This design was run with modified .lib files in place of the original ASAP7 PDK's. Gate delays, capacitances and power were changed (see the excerpt below), so these are not the results of the original ASAP7. The PDK's .lef, .gds and wire RC files are unchanged.

$ cat src/rtl/register_file_2r1w.sv
// register_file_2r1w: two registered read ports, one byte-strobed write port,
// out-of-range detection on every port. Storage and outputs clear on reset.
// Optional macro REGFILE_WR_BYPASS_EN: same-edge read/write to one in-range
// address returns the post-write value (write-first); default is read-first.

// One registered read port: data loads on en, valid/err are single-cycle pulses.
module regfile_rd_port #(
  parameter int W = 32
) (
  input  logic         clk,
  input  logic         rst,
  input  logic         en,
  input  logic         oor,
  input  logic [W-1:0] din,
  output logic [W-1:0] dout,
  output logic         valid,
  output logic         err
);
  // data holds when idle; pulses drop back to 0 one cycle after a request
  always_ff @(posedge clk or negedge rst) begin
    if (!rst) begin
      dout  <= '0;
      valid <= 1'b0;
      err   <= 1'b0;
    end else begin
      valid <= en;
      err   <= en & oor;
      if (en) dout <= din;
    end
  end
endmodule

module register_file_2r1w #(
  parameter int ADDR_WIDTH = 4,
  parameter int MEM_DEPTH  = 16,
  parameter int MEM_WIDTH  = 32
) (
  input  logic                   clk,
  input  logic                   rst,
  input  logic                   WrEn,
  input  logic [ADDR_WIDTH-1:0]  WrAddr,
  input  logic [MEM_WIDTH/8-1:0] WrStrb,
  input  logic [MEM_WIDTH-1:0]   WrData,
  output logic                   WrErr,
  input  logic                   RdEnA,
  input  logic [ADDR_WIDTH-1:0]  RdAddrA,
  output logic [MEM_WIDTH-1:0]   RdDataA,
  output logic                   RdValidA,
  output logic                   RdErrA,
  input  logic                   RdEnB,
  input  logic [ADDR_WIDTH-1:0]  RdAddrB,
  output logic [MEM_WIDTH-1:0]   RdDataB,
  output logic                   RdValidB,
  output logic                   RdErrB
);
  localparam int NB = MEM_WIDTH / 8;
  localparam int NP = 2;
  // one extra bit so MEM_DEPTH == 2^ADDR_WIDTH is representable
  localparam logic [ADDR_WIDTH:0] DEPTH = (ADDR_WIDTH+1)'(MEM_DEPTH);

  logic [MEM_WIDTH-1:0] mem [MEM_DEPTH];

  logic                wr_in;
  logic                wr_ok;
  logic [NB-1:0][7:0]  wr_old;
  logic [NB-1:0][7:0]  wr_new;

  assign wr_in  = {1'b0, WrAddr} < DEPTH;
  assign wr_ok  = WrEn & wr_in;
  assign wr_old = mem[WrAddr];

  // merged entry: strobed lanes from WrData, others from current contents
  for (genvar i = 0; i < NB; i++) begin : g_lane
    assign wr_new[i] = WrStrb[i] ? WrData[8*i +: 8] : wr_old[i];
  end

  // storage update; out-of-range writes are dropped
  always_ff @(posedge clk or negedge rst) begin
    if (!rst) begin
      for (int i = 0; i < MEM_DEPTH; i++) mem[i] <= '0;
    end else if (wr_ok) begin
      mem[WrAddr] <= wr_new;
    end
  end

  // out-of-range write flag, pulsed the cycle after the request
  always_ff @(posedge clk or negedge rst) begin
    if (!rst) WrErr <= 1'b0;
    else      WrErr <= WrEn & ~wr_in;
  end

  logic [NP-1:0]                 rd_en;
  logic [NP-1:0][ADDR_WIDTH-1:0] rd_addr;
  logic [NP-1:0][MEM_WIDTH-1:0]  rd_q;
  logic [NP-1:0]                 rd_vld;
  logic [NP-1:0]                 rd_err;

  assign rd_en   = {RdEnB, RdEnA};
  assign rd_addr = {RdAddrB, RdAddrA};

  for (genvar p = 0; p < NP; p++) begin : g_rd
    logic                 hit;
    logic [MEM_WIDTH-1:0] lookup;

    assign hit = {1'b0, rd_addr[p]} < DEPTH;

    // read mux: entry, optional same-edge write forward, zero when out of range
    always_comb begin
      lookup = mem[rd_addr[p]];
`ifdef REGFILE_WR_BYPASS_EN
      if (wr_ok && rd_addr[p] == WrAddr) lookup = wr_new;
`endif
      if (!hit) lookup = '0;
    end

    regfile_rd_port #(.W(MEM_WIDTH)) u_rd (
      .clk   (clk),
      .rst   (rst),
      .en    (rd_en[p]),
      .oor   (~hit),
      .din   (lookup),
      .dout  (rd_q[p]),
      .valid (rd_vld[p]),
      .err   (rd_err[p])
    );
  end

  assign RdDataA  = rd_q[0];
  assign RdValidA = rd_vld[0];
  assign RdErrA   = rd_err[0];
  assign RdDataB  = rd_q[1];
  assign RdValidB = rd_vld[1];
  assign RdErrB   = rd_err[1];
endmodule

$ cat config.mk
export PLATFORM = asap7
export DESIGN_NAME = register_file_2r1w
export DESIGN_NICKNAME = d
export VERILOG_FILES = /design/src/rtl/register_file_2r1w.sv
export SDC_FILE = /design/constraint.sdc
export NUM_CORES = 1
export LEC_CHECK = 0
export BUFFER_PORTS_ARGS = -buffer_cell BUFx2_ASAP7_75t_R
export CORE_MARGIN = 1
export CORE_UTILIZATION = 57
export CORNER = TC
export DETAILED_ROUTE_END_ITERATION = 7
export PLACE_DENSITY_LB_ADDON = 0.08
export SLEW_MARGIN = 25
export SYNTH_ARGS = -nofsm -noshare
export SYNTH_HDL_FRONTEND = slang
export SYNTH_HIERARCHICAL = 1
export SYNTH_MINIMUM_KEEP_SIZE = 0
export SYNTH_SLANG_ARGS = --single-unit
export TC_NLDM_LIB_FILES = /design/modified/asap7sc7p5t_AO_RVT_TT_nldm_211120.lib /design/modified/asap7sc7p5t_INVBUF_RVT_TT_nldm_220122.lib /design/modified/asap7sc7p5t_OA_RVT_TT_nldm_211120.lib /design/modified/asap7sc7p5t_SIMPLE_RVT_TT_nldm_211120.lib /design/modified/asap7sc7p5t_SEQ_RVT_TT_nldm_220123.lib
$ cat constraint.sdc
# times in ps, capacitances in fF
create_clock -name clk -period 290 [get_ports clk]
set_clock_uncertainty 5 [all_clocks]
set_input_delay 29 -clock clk [delete_from_list [all_inputs] [get_ports clk]]
set_output_delay 29 -clock clk [all_outputs]
set_load 3 [all_outputs]
$ cat asap7_excerpts/config.mk
# From asap7/config.mk (excerpt)
# A value set with ?= is a default, which the design's own settings replace.
export DONT_USE_CELLS          = *x1p*_ASAP7* *xp*_ASAP7*
export DONT_USE_CELLS          += SDF* ICG*
export IO_PLACER_H             ?= M4
export IO_PLACER_V             ?= M5
export PLACE_DENSITY ?= 0.60
export MIN_ROUTING_LAYER       ?= M2
export MIN_CLK_ROUTING_LAYER   ?= M4
export MAX_ROUTING_LAYER       ?= M7
$ cat asap7_excerpts/tech.lef
# From asap7/lef/asap7_tech_1x_201209.lef (excerpt)
LAYER M2
  TYPE ROUTING ;
  DIRECTION HORIZONTAL ;
  WIDTH 0.018 ;
  PITCH 0.045 0.036 ;
END M2
LAYER M3
  TYPE ROUTING ;
  DIRECTION VERTICAL ;
  PITCH 0.036 ;
  WIDTH 0.018 ;
END M3
LAYER M4
  TYPE ROUTING ;
  DIRECTION HORIZONTAL ;
  PITCH 0.048 ;
  WIDTH 0.024 ;
END M4
LAYER M5
  TYPE ROUTING ;
  DIRECTION VERTICAL ;
  PITCH 0.048 ;
  WIDTH 0.024 ;
END M5
LAYER M6
  TYPE ROUTING ;
  DIRECTION HORIZONTAL ;
  PITCH 0.064 ;
  WIDTH 0.032 ;
END M6
LAYER M7
  TYPE ROUTING ;
  DIRECTION VERTICAL ;
  PITCH 0.064 ;
  WIDTH 0.032 ;
  TYPE ROUTING ;
  DIRECTION VERTICAL ;
END M7
# From asap7/lef/asap7sc7p5t_28_R_1x_220121a.lef (excerpt)
SITE asap7sc7p5t
  CLASS CORE ;
  SIZE 0.054 BY 0.270 ;
END asap7sc7p5t
$ cat asap7_excerpts/setRC.tcl
# From asap7/setRC.tcl (excerpt)
# Resistance in kohm and capacitance in fF, per um of wire. Final timing uses extracted values instead.
set_layer_rc -layer M2 -resistance 4.62311E-02 -capacitance 1.84542E-01
set_layer_rc -layer M3 -resistance 3.63251E-02 -capacitance 1.53955E-01
set_layer_rc -layer M4 -resistance 2.03083E-02 -capacitance 1.89434E-01
set_layer_rc -layer M5 -resistance 1.93005E-02 -capacitance 1.71593E-01
set_layer_rc -layer M6 -resistance 1.18619E-02 -capacitance 1.76146E-01
set_layer_rc -layer M7 -resistance 1.25311E-02 -capacitance 1.47030E-01
set_wire_rc -signal -resistance 3.23151E-02 -capacitance 1.73323E-01
set_wire_rc -clock -resistance 5.13971E-02 -capacitance 1.44549E-01
$ cat asap7_excerpts/modified/cells.lib
/* Modified .lib (not the original ASAP7 values) */
/* An excerpt, not the whole library; the values are the modified ones that the flow read. Cells:
   for some kinds of gate, the type with the most instances after synthesis of run 1. Some cells of
   the worst setup path after layout of run 1 are included. Some of that path's arcs have their
   delay table, with only the index points near the path's slews and loads. Where several tables fit
   an arc's edges, the slowest sets its delay; tables that set no delay on this path are left out.
   The other tables are samples, cut to their first index points. Units and nominal conditions, the
   same in each file, are given once. Everything else is left out. */
/* /design/modified/asap7sc7p5t_AO_RVT_TT_nldm_211120.lib (modified) */
library (asap7sc7p5t_AO_RVT_TT_nldm_211120) {
  delay_model : table_lookup;
  capacitive_load_unit (1,ff);
  leakage_power_unit : "1pW";
  time_unit : "1ps";
  voltage_unit : "1V";
  nom_voltage : 0.7;
  lu_table_template (delay_template_7x7_x1) {
    variable_1 : input_net_transition;
    variable_2 : total_output_net_capacitance;
  }
  cell (AO21x1_ASAP7_75t_R) {
    area : 0.08748;
    leakage_power () {
      value : 165.013;
    }
    pin (Y) {
      direction : output;
      function : "(A1 * A2) + (B)";
    }
    pin (A1) {
      direction : input;
      capacitance : 0.67279;
    }
    pin (A2) {
      direction : input;
      capacitance : 0.689724;
    }
    pin (B) {
      direction : input;
      capacitance : 0.690592;
    }
  }
  cell (AO21x2_ASAP7_75t_R) {
    area : 0.10206;
    pin (Y) {
      direction : output;
      function : "(A1 * A2) + (B)";
      timing () {
        related_pin : "A2";
        timing_sense : positive_unate;
        timing_type : combinational;
        cell_fall (delay_template_7x7_x1) {
          index_1 ("20, 40, 80");
          index_2 ("1.44, 2.88");
          values ( \
            "28.8427, 32.4056", \
            "34.9696, 38.5199", \
            "43.8759, 47.6779" \
          );
        }
      }
    }
    pin (A1) {
      direction : input;
      capacitance : 0.67317;
    }
    pin (A2) {
      direction : input;
      capacitance : 0.691878;
    }
    pin (B) {
      direction : input;
      capacitance : 0.69266;
    }
  }
}
/* /design/modified/asap7sc7p5t_INVBUF_RVT_TT_nldm_220122.lib (modified) */
library (asap7sc7p5t_INVBUF_RVT_TT_nldm_211120) {
  lu_table_template (delay_template_7x7_x1) {
    variable_1 : input_net_transition;
    variable_2 : total_output_net_capacitance;
  }
  cell (BUFx2_ASAP7_75t_R) {
    area : 0.0729;
    leakage_power () {
      value : 114.598;
    }
    pin (Y) {
      direction : output;
      function : "A";
      timing () {
        related_pin : "A";
        timing_sense : positive_unate;
        timing_type : combinational;
        cell_rise (delay_template_7x7_x1) {
          index_1 ("5, 10, 20");
          index_2 ("1.44, 2.88, 5.76");
          values ( \
            "20.5669, 24.5936, 31.8498", \
            "22.7258, 26.668, 34.0571", \
            "26.6492, 30.618, 37.8421" \
          );
        }
      }
    }
    pin (A) {
      direction : input;
      capacitance : 0.443452;
    }
  }
  cell (INVx1_ASAP7_75t_R) {
    area : 0.04374;
    leakage_power () {
      value : 45.5313;
    }
    pin (Y) {
      direction : output;
      function : "!A";
      timing () {
        related_pin : "A";
        timing_sense : negative_unate;
        timing_type : combinational;
        cell_rise (delay_template_7x7_x1) {
          index_1 ("5, 10, 20");
          index_2 ("0.72, 1.44");
          values ( \
            "4.76593, 6.79046", \
            "6.00256, 8.01497", \
            "7.99931, 10.5353" \
          );
        }
      }
    }
    pin (A) {
      direction : input;
      capacitance : 0.576533;
    }
  }
}
/* /design/modified/asap7sc7p5t_OA_RVT_TT_nldm_211120.lib (modified) */
library (asap7sc7p5t_OA_RVT_TT_nldm_211120) {
  lu_table_template (delay_template_7x7_x1) {
    variable_1 : input_net_transition;
    variable_2 : total_output_net_capacitance;
  }
  power_lut_template (power_template_7x7_x1) {
    variable_1 : input_transition_time;
    variable_2 : total_output_net_capacitance;
  }
  cell (OA211x2_ASAP7_75t_R) {
    area : 0.11664;
    leakage_power () {
      value : 221.824;
    }
    pin (Y) {
      direction : output;
      function : "(A1 * B * C) + (A2 * B * C)";
      timing () {
        related_pin : "C";
        timing_sense : positive_unate;
        timing_type : combinational;
        when : "(A1 * A2 * B)";
        cell_fall (delay_template_7x7_x1) {
          index_1 ("10, 20, 40");
          index_2 ("1.44, 2.88");
          values ( \
            "41.3533, 45.7172", \
            "45.0513, 49.4106", \
            "53.2582, 57.611" \
          );
        }
      }
      internal_power () {
        related_pin : "C";
        when : "(!A1 * A2 * B)";
        rise_power (power_template_7x7_x1) {
          index_1 ("5, 10");
          index_2 ("1.44, 2.88, 5.76");
          values ( \
            "0.145961, 0.150755, 0.156881", \
            "0.144432, 0.149334, 0.155881" \
          );
        }
      }
    }
    pin (A1) {
      direction : input;
      capacitance : 0.629639;
    }
    pin (A2) {
      direction : input;
      capacitance : 0.666811;
    }
    pin (B) {
      direction : input;
      capacitance : 0.508017;
    }
    pin (C) {
      direction : input;
      capacitance : 0.521746;
    }
  }
}
/* /design/modified/asap7sc7p5t_SIMPLE_RVT_TT_nldm_211120.lib (modified) */
library (asap7sc7p5t_SIMPLE_RVT_TT_nldm_211120) {
  lu_table_template (delay_template_7x7_x1) {
    variable_1 : input_net_transition;
    variable_2 : total_output_net_capacitance;
  }
  power_lut_template (power_template_7x7_x1) {
    variable_1 : input_transition_time;
    variable_2 : total_output_net_capacitance;
  }
  cell (AND3x1_ASAP7_75t_R) {
    area : 0.08748;
    leakage_power () {
      value : 127.965;
    }
    pin (Y) {
      direction : output;
      function : "(A * B * C)";
      timing () {
        related_pin : "A";
        timing_sense : positive_unate;
        timing_type : combinational;
        cell_rise (delay_template_7x7_x1) {
          index_1 ("5, 10");
          index_2 ("0.72, 1.44, 2.88");
          values ( \
            "14.6751, 17.2094, 21.5433", \
            "15.5433, 18.1092, 22.3934" \
          );
        }
      }
    }
    pin (A) {
      direction : input;
      capacitance : 0.589755;
    }
    pin (B) {
      direction : input;
      capacitance : 0.553015;
    }
    pin (C) {
      direction : input;
      capacitance : 0.55229;
    }
  }
  cell (NAND2x1_ASAP7_75t_R) {
    area : 0.08748;
    leakage_power () {
      value : 122.256;
    }
    pin (Y) {
      direction : output;
      function : "(!A) + (!B)";
      timing () {
        related_pin : "A";
        timing_sense : negative_unate;
        timing_type : combinational;
        cell_fall (delay_template_7x7_x1) {
          index_1 ("40, 80, 160");
          index_2 ("0.72, 1.44");
          values ( \
            "15.338, 18.9186", \
            "18.8908, 23.795", \
            "22.1489, 29.1015" \
          );
        }
      }
      internal_power () {
        related_pin : "B";
        rise_power (power_template_7x7_x1) {
          index_1 ("5, 10");
          index_2 ("0.72, 1.44");
          values ( \
            "0.162872, 0.169351", \
            "0.156464, 0.16154" \
          );
        }
      }
    }
    pin (A) {
      direction : input;
      capacitance : 0.851557;
    }
    pin (B) {
      direction : input;
      capacitance : 0.851685;
    }
  }
  cell (NOR2x1_ASAP7_75t_R) {
    area : 0.08748;
    leakage_power () {
      value : 66.4709;
    }
    pin (Y) {
      direction : output;
      function : "(!A * !B)";
      timing () {
        related_pin : "A";
        timing_sense : negative_unate;
        timing_type : combinational;
        cell_rise (delay_template_7x7_x1) {
          index_1 ("5, 10");
          index_2 ("0.72, 1.44, 2.88");
          values ( \
            "9.02126, 11.7484, 17.1208", \
            "10.4828, 13.2314, 18.6318" \
          );
        }
      }
    }
    pin (A) {
      direction : input;
      capacitance : 0.931265;
    }
    pin (B) {
      direction : input;
      capacitance : 0.945977;
    }
  }
  cell (OR3x1_ASAP7_75t_R) {
    area : 0.08748;
    leakage_power () {
      value : 129.41;
    }
    pin (Y) {
      direction : output;
      function : "(A) + (B) + (C)";
      timing () {
        related_pin : "C";
        timing_sense : positive_unate;
        timing_type : combinational;
        cell_fall (delay_template_7x7_x1) {
          index_1 ("10, 20");
          index_2 ("0.72, 1.44");
          values ( \
            "27.3296, 30.7106", \
            "29.2927, 32.669" \
          );
        }
      }
    }
    pin (A) {
      direction : input;
      capacitance : 0.532358;
    }
    pin (B) {
      direction : input;
      capacitance : 0.497756;
    }
    pin (C) {
      direction : input;
      capacitance : 0.498013;
    }
  }
  cell (TIEHIx1_ASAP7_75t_R) {
    area : 0.04374;
    leakage_power () {
      value : 0.885601;
    }
    pin (H) {
      direction : output;
      function : "1";
    }
  }
}
/* /design/modified/asap7sc7p5t_SEQ_RVT_TT_nldm_220123.lib (modified) */
library (asap7sc7p5t_SEQ_RVT_TT_nldm_220123) {
  lu_table_template (delay_template_7x7) {
    variable_1 : input_net_transition;
    variable_2 : total_output_net_capacitance;
  }
  power_lut_template (passive_power_template_7x1) {
    variable_1 : input_transition_time;
  }
  cell (DFFASRHQNx1_ASAP7_75t_R) {
    area : 0.37908;
    leakage_power () {
      value : 461.688;
    }
    pin (QN) {
      direction : output;
      function : "IQN";
      timing () {
        related_pin : "CLK";
        timing_sense : non_unate;
        timing_type : rising_edge;
        cell_rise (delay_template_7x7) {
          index_1 ("5, 10, 20");
          index_2 ("2.88, 5.76, 11.52");
          values ( \
            "50.7012, 61.7048, 80.6419", \
            "52.0497, 63.054, 81.9913", \
            "54.6732, 65.6737, 84.6269" \
          );
        }
      }
    }
    pin (CLK) {
      direction : input;
      capacitance : 0.449012;
      internal_power () {
        when : "(!D * !RESETN * !SETN * !QN)";
        rise_power (passive_power_template_7x1) {
          index_1 ("5, 10, 20");
          values ( \
            "0.245653, 0.242979, 0.23849" \
          );
        }
      }
    }
    pin (D) {
      direction : input;
      capacitance : 0.544829;
    }
    pin (RESETN) {
      direction : input;
      capacitance : 0.717596;
    }
    pin (SETN) {
      direction : input;
      capacitance : 1.04707;
    }
    ff (IQN,IQNN) {
      clear : "!SETN";
      clocked_on : "CLK";
      next_state : "!D";
      preset : "!RESETN";
    }
  }
}
Results with the modified .lib:
======== Word level (Yosys, flattened, before mapping) ========
Index checks and enable logic that the tools add are counted.
word-level totals
  register bits ........................... 578
  bits in latches ......................... 0
  bits in writable memories ............... 0
  memory bits (read-only) ................. 0
  input port bits ......................... 53
  output and inout bits ................... 69
  word-level logic and storage cells ...... 44
  memories ................................ 0
operators by class
  add/subtract/negate cells ............... 0
  $mul .................................... 0
  divide/modulo/power cells ............... 0
  $lt $le $gt $ge ......................... 4
  equal/unequal tests ..................... 0
  shifts and indexed selects .............. 0
  mux-type cells .......................... 16
  bitwise logic cells ..................... 3
  reduce and logical (&&, ||, !) cells .... 1
operators by type and width
  cell                  number
  $bwmux W512           1
  $bmux W32 S4          3
  $mux W32              7
  $demux W32 S4         1
  $mux W8               4
  $ge A5 B5 Y1 const B  3
  $not A4 Y5            3
  $lt A5 B1 Y1 const B  1
  $logic_and A1 B1 Y1   1

======== Longest topological paths before layout ========
Gate-level depths: netlist of run 1.
  word-level depth ........................ 6
  mapped depth ............................ 11
  mapped depth without buffers ............ 8

======== Modules after synthesis ========
The synthesis of run 1 kept the hierarchy.
by module, submodules not included
  module              times used  cells an instance  area each (um2)  seq. area each (um2)
  register_file_2r1w  1           4776               580.328          194.089
  regfile_rd_port     2           143                21.680           12.889

======== Worst setup path before layout of run 1 ========
OpenSTA, ideal clock, no wires.
  path kind ............................... in2reg
  from .................................... in RdAddrA[0]
  to ...................................... reg g_rd[0].u_rd.dout[28]
  library setup time ...................... 6.6 ps
  arrival ................................. 305.0 ps
  data required time ...................... 278.4 ps
  path slack .............................. -26.6 ps
  stages on the path ...................... 11
  path buffers ............................ 4
  cell sequence ........................... BUFx2 BUFx2 BUFx2 BUFx2 OA211x2 OR3x1 AND3x1 AO21x1 INVx1 NAND2x1 OA21x2
between the ends
  longest elaborated chain between the ends .. 4
ends and longest elaborated chain
  item                                         line  source
  start, declared                              46    input logic [ADDR_WIDTH-1:0] RdAddrA,
  $not A4 Y5 (implied by the code)             109   lookup = mem[rd_addr[p]];
  $bmux W32 S4                                 109
  $mux W32 (implied by the code) (2 in a row)  109
  named net g_rd[0].lookup[28]                 103   logic [MEM_WIDTH-1:0] lookup;
  end signal, assigned                         28    if (en) dout <= din;
  end, declared                                15    output logic [W-1:0] dout,
The timed path passes the listed nets, and every way through them passes these cells. The select of a mux whose other input is x is not followed.
A chain may end at the register's enable or synchronous reset.

======== Final worst setup path of run 1 ========
  from .................................... reg mem[198] in the netlist's numbering
  to ...................................... reg g_rd[0].u_rd.dout[6]
between the ends
  longest elaborated chain between the ends .. 3
ends and longest elaborated chain
  item                                         line  source
  start, declared                              61    logic [MEM_WIDTH-1:0] mem [MEM_DEPTH];
  start signal, assigned by index              82    mem[WrAddr] <= wr_new;
  $bmux W32 S4                                 109
  $mux W32 (implied by the code) (2 in a row)  109
  named net g_rd[0].lookup[6]                  103
The timed path passes the listed nets, and every way through them passes these cells. The select of a mux whose other input is x is not followed.

======== The excerpt's cells in the synthesized netlist of run 1 ========
instances and area
  cell              number  area of all instances (um2)
  NAND2x1           668     58.437
  AO21x1            628     54.937
  INVx1             607     26.550
  DFFASRHQNx1       580     219.866
  OA211x2           576     67.185
  BUFx2             405     29.524
  NOR2x1            276     24.144
  AND3x1            210     18.371
  OR3x1             132     11.547
  AO21x2            40      4.082
  TIEHIx1           3       0.131
  other types (12)  937     108.913
  total             5062    623.689

======== Slew, load and delay along the final worst setup path of run 1 ========
Extracted parasitics: loads include the wires, and delays are computed at the effective capacitance, not at the whole load.
start of the path
  path kind ............................... reg2reg
  clock arrival at the launching flip-flop .. 118.7 ps
arc by arc
  cell         pins       transitions   wire delay to the input (ps)  input transition (ps)  load (fF)  cell delay (ps)  output arrival (ps)
  DFFASRHQNx1  CLK to QN  rise to rise  0.0                           19.4                   4.33       59.8             178.4
  NAND2x1      A to Y     rise to fall  0.3                           41.8                   0.62       15.0             193.7
  OA211x2      C to Y     fall to fall  0.0                           15.1                   0.67       40.9             234.7
  OR3x1        C to Y     fall to fall  0.1                           14.0                   0.98       29.3             264.0
  OA211x2      B to Y     fall to fall  0.1                           13.8                   0.75       38.7             302.8
  AO21x1       B to Y     fall to fall  0.0                           13.9                   3.52       34.0             336.8
  AO21x2       A2 to Y    fall to fall  1.4                           30.8                   0.60       30.1             368.3
at the end point
  arrival ................................. 368.3 ps
  data required time ...................... 394.0 ps
  path slack .............................. 25.7 ps

Results with the modified .lib:
==> results of run 1 <==
==> worst max-delay path, stage by stage (launching register included) <==
cell,delay [ps]
DFFASRHQNx1,60
NAND2x1,15
OA211x2,41
OR3x1,29
OA211x2,39
AO21x1,34
AO21x2,30
==> final timing paths <==
| path | to | cells after the start |
|---|---|---|
| worst max-delay path | g_rd[0].u_rd/dout[6] | 6 |
| worst min-delay path | mem[227] | 5 |
| worst max register to register | g_rd[0].u_rd/dout[6] | 6 |
| worst min register to register | g_rd[1].u_rd/dout[31] | 2 |
| max in group asynchronous | mem[73] | 7 |
| min in group asynchronous | mem[68] | 5 |
==> cell type report <==
| cell class | instances | area (um^2) |
|---|---|---|
| inverters | 607 | 26.62 |
| tie cells | 583 | 25.50 |
| clock inverters | 13 | 0.9331 |
| well taps | 306 | 8.923 |
| fillers | 6117 | 380.1 |
| multi-input cells | 3401 | 339.7 |
| clock buffers | 58 | 14.73 |
| repair buffers | 682 | 72.24 |
| flip-flops and latches | 580 | 219.9 |
==> synth_stat cells (all sizes together) <==
cell | count | area (um^2)
AND2 | 106 | 9.273
AND3 | 210 | 18.37
AND4 | 3 | 0.3062
AO21 | 668 | 59.02
AO22 | 256 | 37.32
AO222 | 32 | 5.599
BUF | 470 | 37.37
DFFASRHQN | 580 | 219.9
INV | 607 | 26.55
NAND2 | 668 | 58.44
NOR2 | 276 | 24.14
OA21 | 420 | 42.87
OA211 | 576 | 67.18
OR2 | 22 | 1.925
OR3 | 132 | 11.55
OR4 | 32 | 3.732
TIEHI | 3 | 0.1312
TIELO | 1 | 0.04374
==> power by group <==
group | total (uW) | switching [uW] | internal [uW] | leakage, uW
clock network | 1420 | 884 | 533 | 0.0198
logic | 3050 | 1750 | 1300 | 0.477
registers | 3070 | 514 | 2550 | 0.161
total | 7540 | 3150 | 4390 | 0.658
==> flip-flops by register name, indices dropped and copies added (netlist names) <==
| name | flops |
|---|---|
| mem | 512 |
| g_rd.u_rd/valid | 2 |
| g_rd.u_rd/err | 2 |
| g_rd.u_rd/dout | 64 |
==> kinds of logic after synthesis <==
kind of cell    share of synthesized area (%)
simple gates                            20.48
other cells                           0.02805
flops                                   35.25
compound gates                          33.99
buf+inv                                 10.25
==> layer usage <==
layer	share of wire (%)	vias to the layer above	routed length, um	global-route usage (%)
M4	18	507	3726	6.135
M6	0.073	3	15	0.01512
M7	0.0097	-	2	0.02710
M3	50	5559	10180	40.77
M2	29	30010	5945	44.14
M1	-	18510	-	-
M5	3.1	21	644	3.838
==> timing repair <==
action                                 CTS  global route
setup endpoints to repair                0             0
hold buffers                            52             1
endpoints found under the hold margin  870             2
==> metrics by stage <==
stage / hold slack, ps / TNS (ps)
after CTS: 0.8819 / 0
final: 2.332 / 0
after global routing: 2.375 / 0
after global placement: 47.74 / -13939
after detailed placement: 46.90 / -14599
after floorplan: 7.493 / -31.94
==> flow_summary_export.csv, run 1 <==
group,metric,value,unit
outcome,outcome,"completed",
layout,nets,5948,
min_path,worstHoldPathType,"in -> reg",
detailed_routing,drc,0,
placement,numPortBuffers,120,
power_and_ir_drop,powerDensity,10640,nW/um^2
sta,slew_headroom,41.44,%
layout,drive_gt1_share,37.85,%
setup_path,cp-end-kind,"flip-flop",
setup_path,cp-startpoint,"mem[198]",
power_and_ir_drop,ir_worst_vdd,4589,uV
clock_network,cts_setup_buffers,0,
sta,maxSlewViolCount,0,
sta,rsz0062_at_grt,"no",
setup_path,required,394,ps
placement,dp_slack,-38.69,ps
clock_network,path_clk_slew,23,ps
detailed_routing,routed_wl,20510,um
synthesis,synth_seq_area_share,35.25,%
synthesis,netlist_instances,5062,
clock_network,clkLatencyLatePin,121,ps
sta,period_share,91.14,%
placement,gp_congestion,0.6336,
detailed_routing,drtPass1Iterations,6,
clock_network,cts_max_level,2,
sta,fin_ws,25.70,ps
sta,max_clock_freq,3784,MHz
sta,hold_violations,0,
clock_network,clock-sinks,580,
synthesis,synth_warnings,34,
power_and_ir_drop,power_leakage,0.6580,uW
layout,design_area,708.5,um^2
sta,worstMarginPinSlew,187.4,ps
grt,overflow,0,
die,dieArea,1230,um^2
layout,final_util,65.09,%
placement,dp.cells,6106,
layout,layout_common_cells,"NAND2x1 (668), AO21x1 (628), INVx1 (602)",
setup_path,critical_path_class,"reg -> reg",
detailed_routing,wire_per_inst,3.293,um
clock_network,cts_tree,"done",
layout,stdcell_count,6230,
die,initial_core_util,57.29,%
layout,final_common_cell,"NAND2x1",
setup_path,path_max_fanout,4,
detailed_routing,first_iter_violations,1694,
placement,postPlaceCellArea,689.0,um^2
setup_path,critPathArrivalTime,368,ps
setup_path,crit_path_start_kind,"flip-flop",
min_path,hold_path_startpoint,"WrData[3]",
synthesis,ys_seq_elements,580,
setup_path,regToRegStartpoint,"mem[198]",
synthesis,avgSynthCellArea,0.1232,um^2
detailed_routing,vias,54610,
layout,area_delta_synth_final,13.61,%
grt,grt_start_max_net_pins,57,
die,num_rows,122,
power_and_ir_drop,finalPower,7536,uW
clock_network,cts_buffers,40,
grt,grt_pass1_wl,28850,um
die,dieWidth,35.08,um
clock_network,cts_resized,0,
grt,grt_pass1_vias,45660,
die,dieHeight,35.08,um
clock_network,cts_buffer_depth,3,
job,max_cap_violations,0,
synthesis,synth.cell_area,623.7,um^2
sta,min_period,264.3,ps
die,coreArea,1089,um^2
clock_network,clockRootBuffer,"BUFx8",
sta,finalSetupViolations,0,
detailed_routing,ant_nets,0,
die,io_pins,122,
detailed_routing,via_per_inst,8.765,
placement,dp_hpwl,14110,um
setup_path,rrSetupSlack,26,ps
layout,num_antenna_cells,0,
grt,grtUsageTotal,19.42,%
synthesis,post_synth_num_cell_types,23,
Note: power is estimated with default switching activity, not from simulation.
==> run 2, diff against run 1 <==
ABC_AREA = 1   (was not set)
CORE_UTILIZATION = 58   (was 57)
Results with the modified .lib:
==> flow_summary_export.csv, run 2 <==
group,metric,value,unit
outcome,outcome,"completed",
setup_path,required,256,ps
die,num_rows,133,
detailed_routing,drtPass1Iterations,4,
grt,use_m2,42.17,%
grt,use_m4,6.138,%
detailed_routing,first_iter_violations,1328,
synthesis,synth_top_area_share,28.89,%
layout,drive_gt1_share,25.31,%
sta,slew_headroom,44.05,%
min_path,worstHoldPathType,"in -> reg",
layout,area_delta_synth_final,7.192,%
clock_network,cts_buffer_depth,3,
layout,layout_common_cells,"INVx1 (1222), NOR2x1 (851), OAI21x1 (768)",
power_and_ir_drop,p_seq_share,36.8,%
clock_network,clkLatencyLatePin,122,ps
grt,grt_pass1_wl,30980,um
grt,grt_busiest_layer,"M2",
die,initial_core_util,58.58,%
min_path,whs_path_depth,6,
grt,grt_start_max_net_pins,37,
layout,nets,7388,
synthesis,synth_seq_area_share,28.89,%
setup_path,slowest_stage,"DFFASRHQNx1",
setup_path,regToRegStartpoint,"mem[72]",
die,dieArea,1461,um^2
placement,numPortBuffers,120,
setup_path,critical_path_class,"reg -> out",
synthesis,synthArstFlopShare,100.0,%
synthesis,avgSynthCellArea,0.1148,um^2
setup_path,critPathTopFamily,"flip-flops",
setup_path,cpPeakStageDelay,67,ps
min_path,hold_path_end,"mem[424]",
power_and_ir_drop,sw_frac_of_total,46.24,%
power_and_ir_drop,power_leakage,0.7007,uW
setup_path,r2r_end,"mem[488]",
sta,min_period,266.2,ps
sta,max_clock_freq,3757,MHz
grt,grt_pass1_vias,50450,
setup_path,rrSetupSlack,51,ps
placement,gp_congestion,0.6156,
synthesis,netlist_instances,6632,
detailed_routing,drc,0,
power_and_ir_drop,pwr-share-clk,18.5,%
clock_network,cts_max_level,2,
min_path,hold_path_startpoint,"WrData[8]",
layout,num_antenna_cells,0,
setup_path,worstPathCellList,"INVx1 -> BUFx2",
power_and_ir_drop,ir_worst_vdd,4474,uV
clock_network,clockRootBuffer,"BUFx8",
setup_path,path_max_fanout,2,
detailed_routing,routed_wl,21140,um
layout,final_common_cell,"INVx1",
sta,rsz0062_at_grt,"no",
power_and_ir_drop,combPwrFrac,44.7,%
detailed_routing,ant_nets,0,
grt,overflow,0,
power_and_ir_drop,p_int,4407,uW
detailed_routing,wire_per_inst,2.745,um
placement,dp.cells,7552,
layout,largest_reg_flops,512,
detailed_routing,via_per_inst,7.619,
sta,worstMarginPinSlew,179.1,ps
synthesis,synthMostInstantiatedCell,"INVx1",
die,dieHeight,38.22,um
sta,hold_violations,0,
layout,regArea,219.9,um^2
synthesis,synthTopCellsByCount,"INVx1 (1231), NOR2x1 (851), OAI21x1 (768)",
placement,dp_hpwl,15140,um
job,max_cap_violations,0,
clock_network,cts_tree,"done",
setup_path,critPathArrivalTime,232,ps
sta,timing.setup.tns,0,ps
power_and_ir_drop,p_switching,3791,uW
layout,stdcell_count,7699,
layout,fill_cells,7439,
sta,period_share,91.78,%
clock_network,cts_buffers,42,
synthesis,synth_ff_type,"DFFASRHQNx1",
sta,maxSlewViolCount,0,
layout,top_regs,"mem (512), g_rd.u_rd/dout (64)",
synthesis,synth.cell_area,761.1,um^2
layout,multi_input_area,415.1,um^2
sta,holdWs,10.00,ps
grt,use_m3,33.60,%
clock_network,clock-sinks,580,
setup_path,r2r_cells,8,
clock_network,path_clk_slew,21,ps
die,io_pins,122,
synthesis,yosysTopAreaCell,"DFFASRHQNx1",
clock_network,cts_setup_buffers,0,
power_and_ir_drop,powerDensity,10050,nW/um^2
setup_path,cp-end-kind,"primary output",
synthesis,synth_area_leaders,"DFFASRHQNx1 (29%), OAI21x1 (12%), NOR2x1 (9.8%)",
grt,grtUsageTotal,17.03,%
die,coreArea,1299,um^2
sta,finalSetupViolations,0,
setup_path,crit_path_start_kind,"flip-flop",
layout,top_register,"mem",
clock_network,cts_resized,0,
synthesis,post_synth_num_cell_types,27,
die,dieWidth,38.22,um
detailed_routing,vias,58660,
setup_path,critPathBufInv,2,
synthesis,synth_warnings,34,
synthesis,ys_seq_elements,580,
==> run 2: cell count changes after synthesis, moves of 110 or more <==
| cell | previous run | this run |
|---|---|---|
| AO21x1 | 628 | 512 |
| INVx1 | 607 | 1231 |
| BUFx6f | 2 | 122 |
| NOR2x1 | 276 | 851 |
| OAI21x1 | 0 | 768 |
| AOI21x1 | 0 | 268 |
| AO22x2 | 256 | 0 |
| OA211x2 | 576 | 0 |
| NAND2x1 | 668 | 0 |
| NOR2x2 | 0 | 129 |
| AND3x1 | 210 | 644 |
| AND2x2 | 106 | 629 |
| BUFx2 | 405 | 240 |
| OA21x2 | 420 | 310 |
==> run 2: how the worst max path moves through the flow <==
| stage | cells past startpoint | slack, ps | endpoint | startpoint |
|---|---|---|---|---|
| 3_5_place_dp | 10 | -18 | g_rd[1].u_rd/dout[5] | RdAddrB[1] |
| 2_1_floorplan | 12 | 4 | g_rd[1].u_rd/dout[18] | RdAddrB[0] |
| 6_report | 2 | 24 | RdDataA[13] | g_rd[0].u_rd/dout[13] |
| 5_1_grt | 2 | 12 | RdDataA[13] | g_rd[0].u_rd/dout[13] |
| 3_3_place_gp | 10 | -18 | g_rd[1].u_rd/dout[5] | RdAddrB[1] |
| 4_1_cts | 2 | 16 | RdDataB[15] | g_rd[1].u_rd/dout[15] |
==> run 2: cell families after synthesis <==
| group | Yosys count | share of synthesized area (%) |
|---|---|---|
| other | 4 | 0.02299 |
| AOI/OAI and AO/OA | 1858 | 25.92 |
| DFF | 580 | 28.89 |
| buffers and inverters | 1830 | 16.54 |
| and+or+nand+nor | 2360 | 28.63 |
==> run 2: area by class of cell <==
cell class,instances,area share [%]
Multi-Input combinational cell,4218,50.89
Sequential cell,580,26.95
Timing Repair Buffer,674,9.004
Inverter,1236,6.691
Tie cell,583,3.126
Clock buffer,58,1.961
Tap cell,333,1.190
Clock inverter,17,0.1912
==> run 2: worst register-to-register path, delay by kind of cell (launching register included) <==
kind	cells	stage delay, ps
and+or+nand+nor	5	97
DFF	1	56
AOI/OAI and AO/OA	2	44
buffers and inverters	1	14
==> run 2: per-stage QoR <==
stage	setup slack [ps]	utilization, %	cell area (um^2)	total power, uW
5_1_grt	12.09	62.79	815.8	8481
3_5_place_dp	-17.78	61.04	793.0	6663
2_1_floorplan	4.264	-	786.4	6188
4_1_cts	15.65	62.79	815.8	8157
6_report	23.83	62.79	815.8	8198
3_3_place_gp	-17.65	61.04	793.0	6622
==> run 2: timing repair <==
action	4_1_cts	5_1_grt
endpoints found under the setup margin	0	0
hold endpoints to repair	889	0
hold buffers	72	0
==> run 2: power groups by stage <==
stage          registers, uW  clock network [uW]  logic (uW)
6_report                3020                1520        3670
5_1_grt                 3040                1590        3850
4_1_cts                 3010                1510        3630
3_5_place_dp            3060                   0        3610
3_3_place_gp            3050                   0        3570
2_1_floorplan           2980                   0        3210
==> run 2: metal layers <==
layer	routed length (um)	vias to the layer above
M1	-	21520
M2	7446	32360
M3	9961	4528
M4	3451	249
M5	276	0
M6	0	0
M7	0	-
==> run 3, diff against run 2 <==
clock period = 270 ps   (was 290 ps; I/O delays follow)
Results with the modified .lib:
==> flow_summary_export.csv, run 3 (synthesis results as in run 2) <==
group,metric,value,unit
layout,top_register,"mem",
clock_network,clockRootBuffer,"BUFx8",
setup_path,path_max_fanout,2,
layout,area_delta_synth_final,7.836,%
detailed_routing,drtPass1Iterations,4,
power_and_ir_drop,finalPower,8807,uW
setup_path,required,238,ps
power_and_ir_drop,ir_worst_vdd,4891,uV
setup_path,r2r_end,"mem[375]",
sta,slew_headroom,46.53,%
die,num_rows,133,
clock_network,cts_buffers,42,
die,coreArea,1299,um^2
die,initial_core_util,58.58,%
sta,max_clock_freq,3824,MHz
setup_path,critical_path_class,"reg -> out",
placement,dp.cells,7585,
sta,holdWs,11.92,ps
grt,grtUsageTotal,17.08,%
grt,overflow,0,
detailed_routing,routed_wl,21210,um
clock_network,cts_tree,"done",
setup_path,critPathTopFamily,"flip-flops",
min_path,whs_path_depth,6,
placement,dp_hpwl,15260,um
setup_path,regToRegStartpoint,"mem[471]",
layout,multi_input_area,415.1,um^2
placement,postPlaceCellArea,797.5,um^2
sta,hold_violations,0,
setup_path,critPathArrivalTime,230,ps
grt,grt_pass1_vias,50700,
setup_path,cp-end-kind,"primary output",
layout,design_area,820.7,um^2
layout,num_antenna_cells,0,
detailed_routing,via_per_inst,7.603,
sta,finalSetupViolations,0,
setup_path,critPathBufInv,2,
min_path,hold_path_startpoint,"WrData[11]",
sta,timing.setup.tns,0,ps
detailed_routing,drc,0,
setup_path,slowest_stage,"DFFASRHQNx1",
clock_network,cts_buffer_depth,3,
detailed_routing,ant_nets,0,
detailed_routing,wl_m4,3383,um
grt,grt_start_max_net_pins,49,
detailed_routing,route.m3.wl,10070,um
setup_path,worstPathCellList,"INVx1 -> BUFx6f",
die,dieWidth,38.22,um
setup_path,r2r_cells,8,
power_and_ir_drop,power_leakage,0.7068,uW
layout,layout_common_cells,"INVx1 (1222), NOR2x1 (851), OAI21x1 (768)",
layout,drive_gt1_share,25.69,%
outcome,outcome,"completed",
min_path,worstHoldPathType,"in -> reg",
layout,largest_reg_flops,512,
die,dieHeight,38.22,um
clock_network,clkLatencyLatePin,121,ps
power_and_ir_drop,powerDensity,10730,nW/um^2
placement,numPortBuffers,120,
clock_network,path_clk_slew,18,ps
clock_network,cts_max_level,2,
job,max_cap_violations,0,
layout,final_common_cell,"INVx1",
sta,rsz0062_at_grt,"yes",
layout,regArea,219.9,um^2
layout,stdcell_count,7737,
detailed_routing,first_iter_violations,1210,
setup_path,cpPeakStageDelay,68,ps
layout,nets,7424,
sta,worstMarginPinSlew,171.1,ps
detailed_routing,wire_per_inst,2.741,um
layout,top_regs,"mem (512), g_rd.u_rd/dout (64)",
sta,period_share,96.86,%
clock_network,clock-sinks,580,
grt,grt_pass1_wl,31070,um
setup_path,rrSetupSlack,30,ps
die,io_pins,122,
sta,min_period,261.5,ps
placement,gp_congestion,0.6196,
die,dieArea,1461,um^2
sta,maxSlewViolCount,0,
min_path,hold_path_end,"mem[395]",
detailed_routing,wl_m2,7446,um
setup_path,crit_path_start_kind,"flip-flop",
detailed_routing,vias,58820,
layout,fill_cells,7513,
==> run 3: changes by cell type in the layout (fill, tap and decap cells not counted), sizes merged <==
cell / change
BUF: +39
INV: -1
==> run 3: final cells by class <==
class,count,area share (%)
clock buffer,61,1.944
clock inverter,16,0.1812
inverter,1236,6.651
multi-input combinational,4218,50.58
sequential,580,26.79
tap,333,1.183
tie,583,3.107
timing repair buffer,710,9.561
==> run 3: where the power goes <==
part | total [uW] | internal [uW] | leakage (uW) | switching [uW]
Clock | 1620 | 626 | 0.0219 | 991
Combinational | 3960 | 1270 | 0.517 | 2680
Sequential | 3240 | 2830 | 0.168 | 402
Total | 8810 | 4730 | 0.707 | 4070
==> run 3: repair_timing <==
action | CTS | global route
endpoints found under the setup margin | 2 | 7
resized for setup | 2 | 8
setup buffers | 0 | 0
hold buffers | 75 | 0
endpoints found under the hold margin | 958 | 0
==> run 3: per-layer routing <==
layer | track usage [%] | vias to the layer above | share of wire (%)
M1 | - | 21600 | -
M2 | 42.97 | 32360 | 35
M3 | 33.83 | 4610 | 47
M4 | 5.169 | 254 | 16
M5 | 1.679 | 3 | 1.4
M6 | 0 | 0 | 0.042
M7 | 0 | - | 0
==> run 3: worst max path at each step <==
stage	startpoint	end	cells past startpoint
3_3_place_gp	WrAddr[1]	mem[59]	10
6_report	g_rd[0].u_rd/dout[19]	RdDataA[19]	2
2_1_floorplan	RdAddrA[0]	g_rd[0].u_rd/dout[30]	12
5_1_grt	g_rd[0].u_rd/dout[19]	RdDataA[19]	2
3_5_place_dp	WrAddr[1]	mem[94]	10
4_1_cts	g_rd[0].u_rd/dout[5]	RdDataA[5]	2
==> run 3: worst register-to-register path: stages, from the launching register on <==
cell and delay [ps]:
DFFASRHQNx1 59, INVx1 15, AND3x1 18, NOR2x1 12
AOI21x1 15, NOR2x1 14, AND3x2 32, OAI21x1 34
AND2x2 17
==> run 3: stage by stage <==
stage / setup slack [ps] / util [%]
2_1_floorplan: -2.164 / -
3_3_place_gp: -36.52 / 61.38
3_5_place_dp: -35.87 / 61.38
4_1_cts: 0.4694 / 63.15
5_1_grt: -4.122 / 63.17
6_report: 8.487 / 63.17
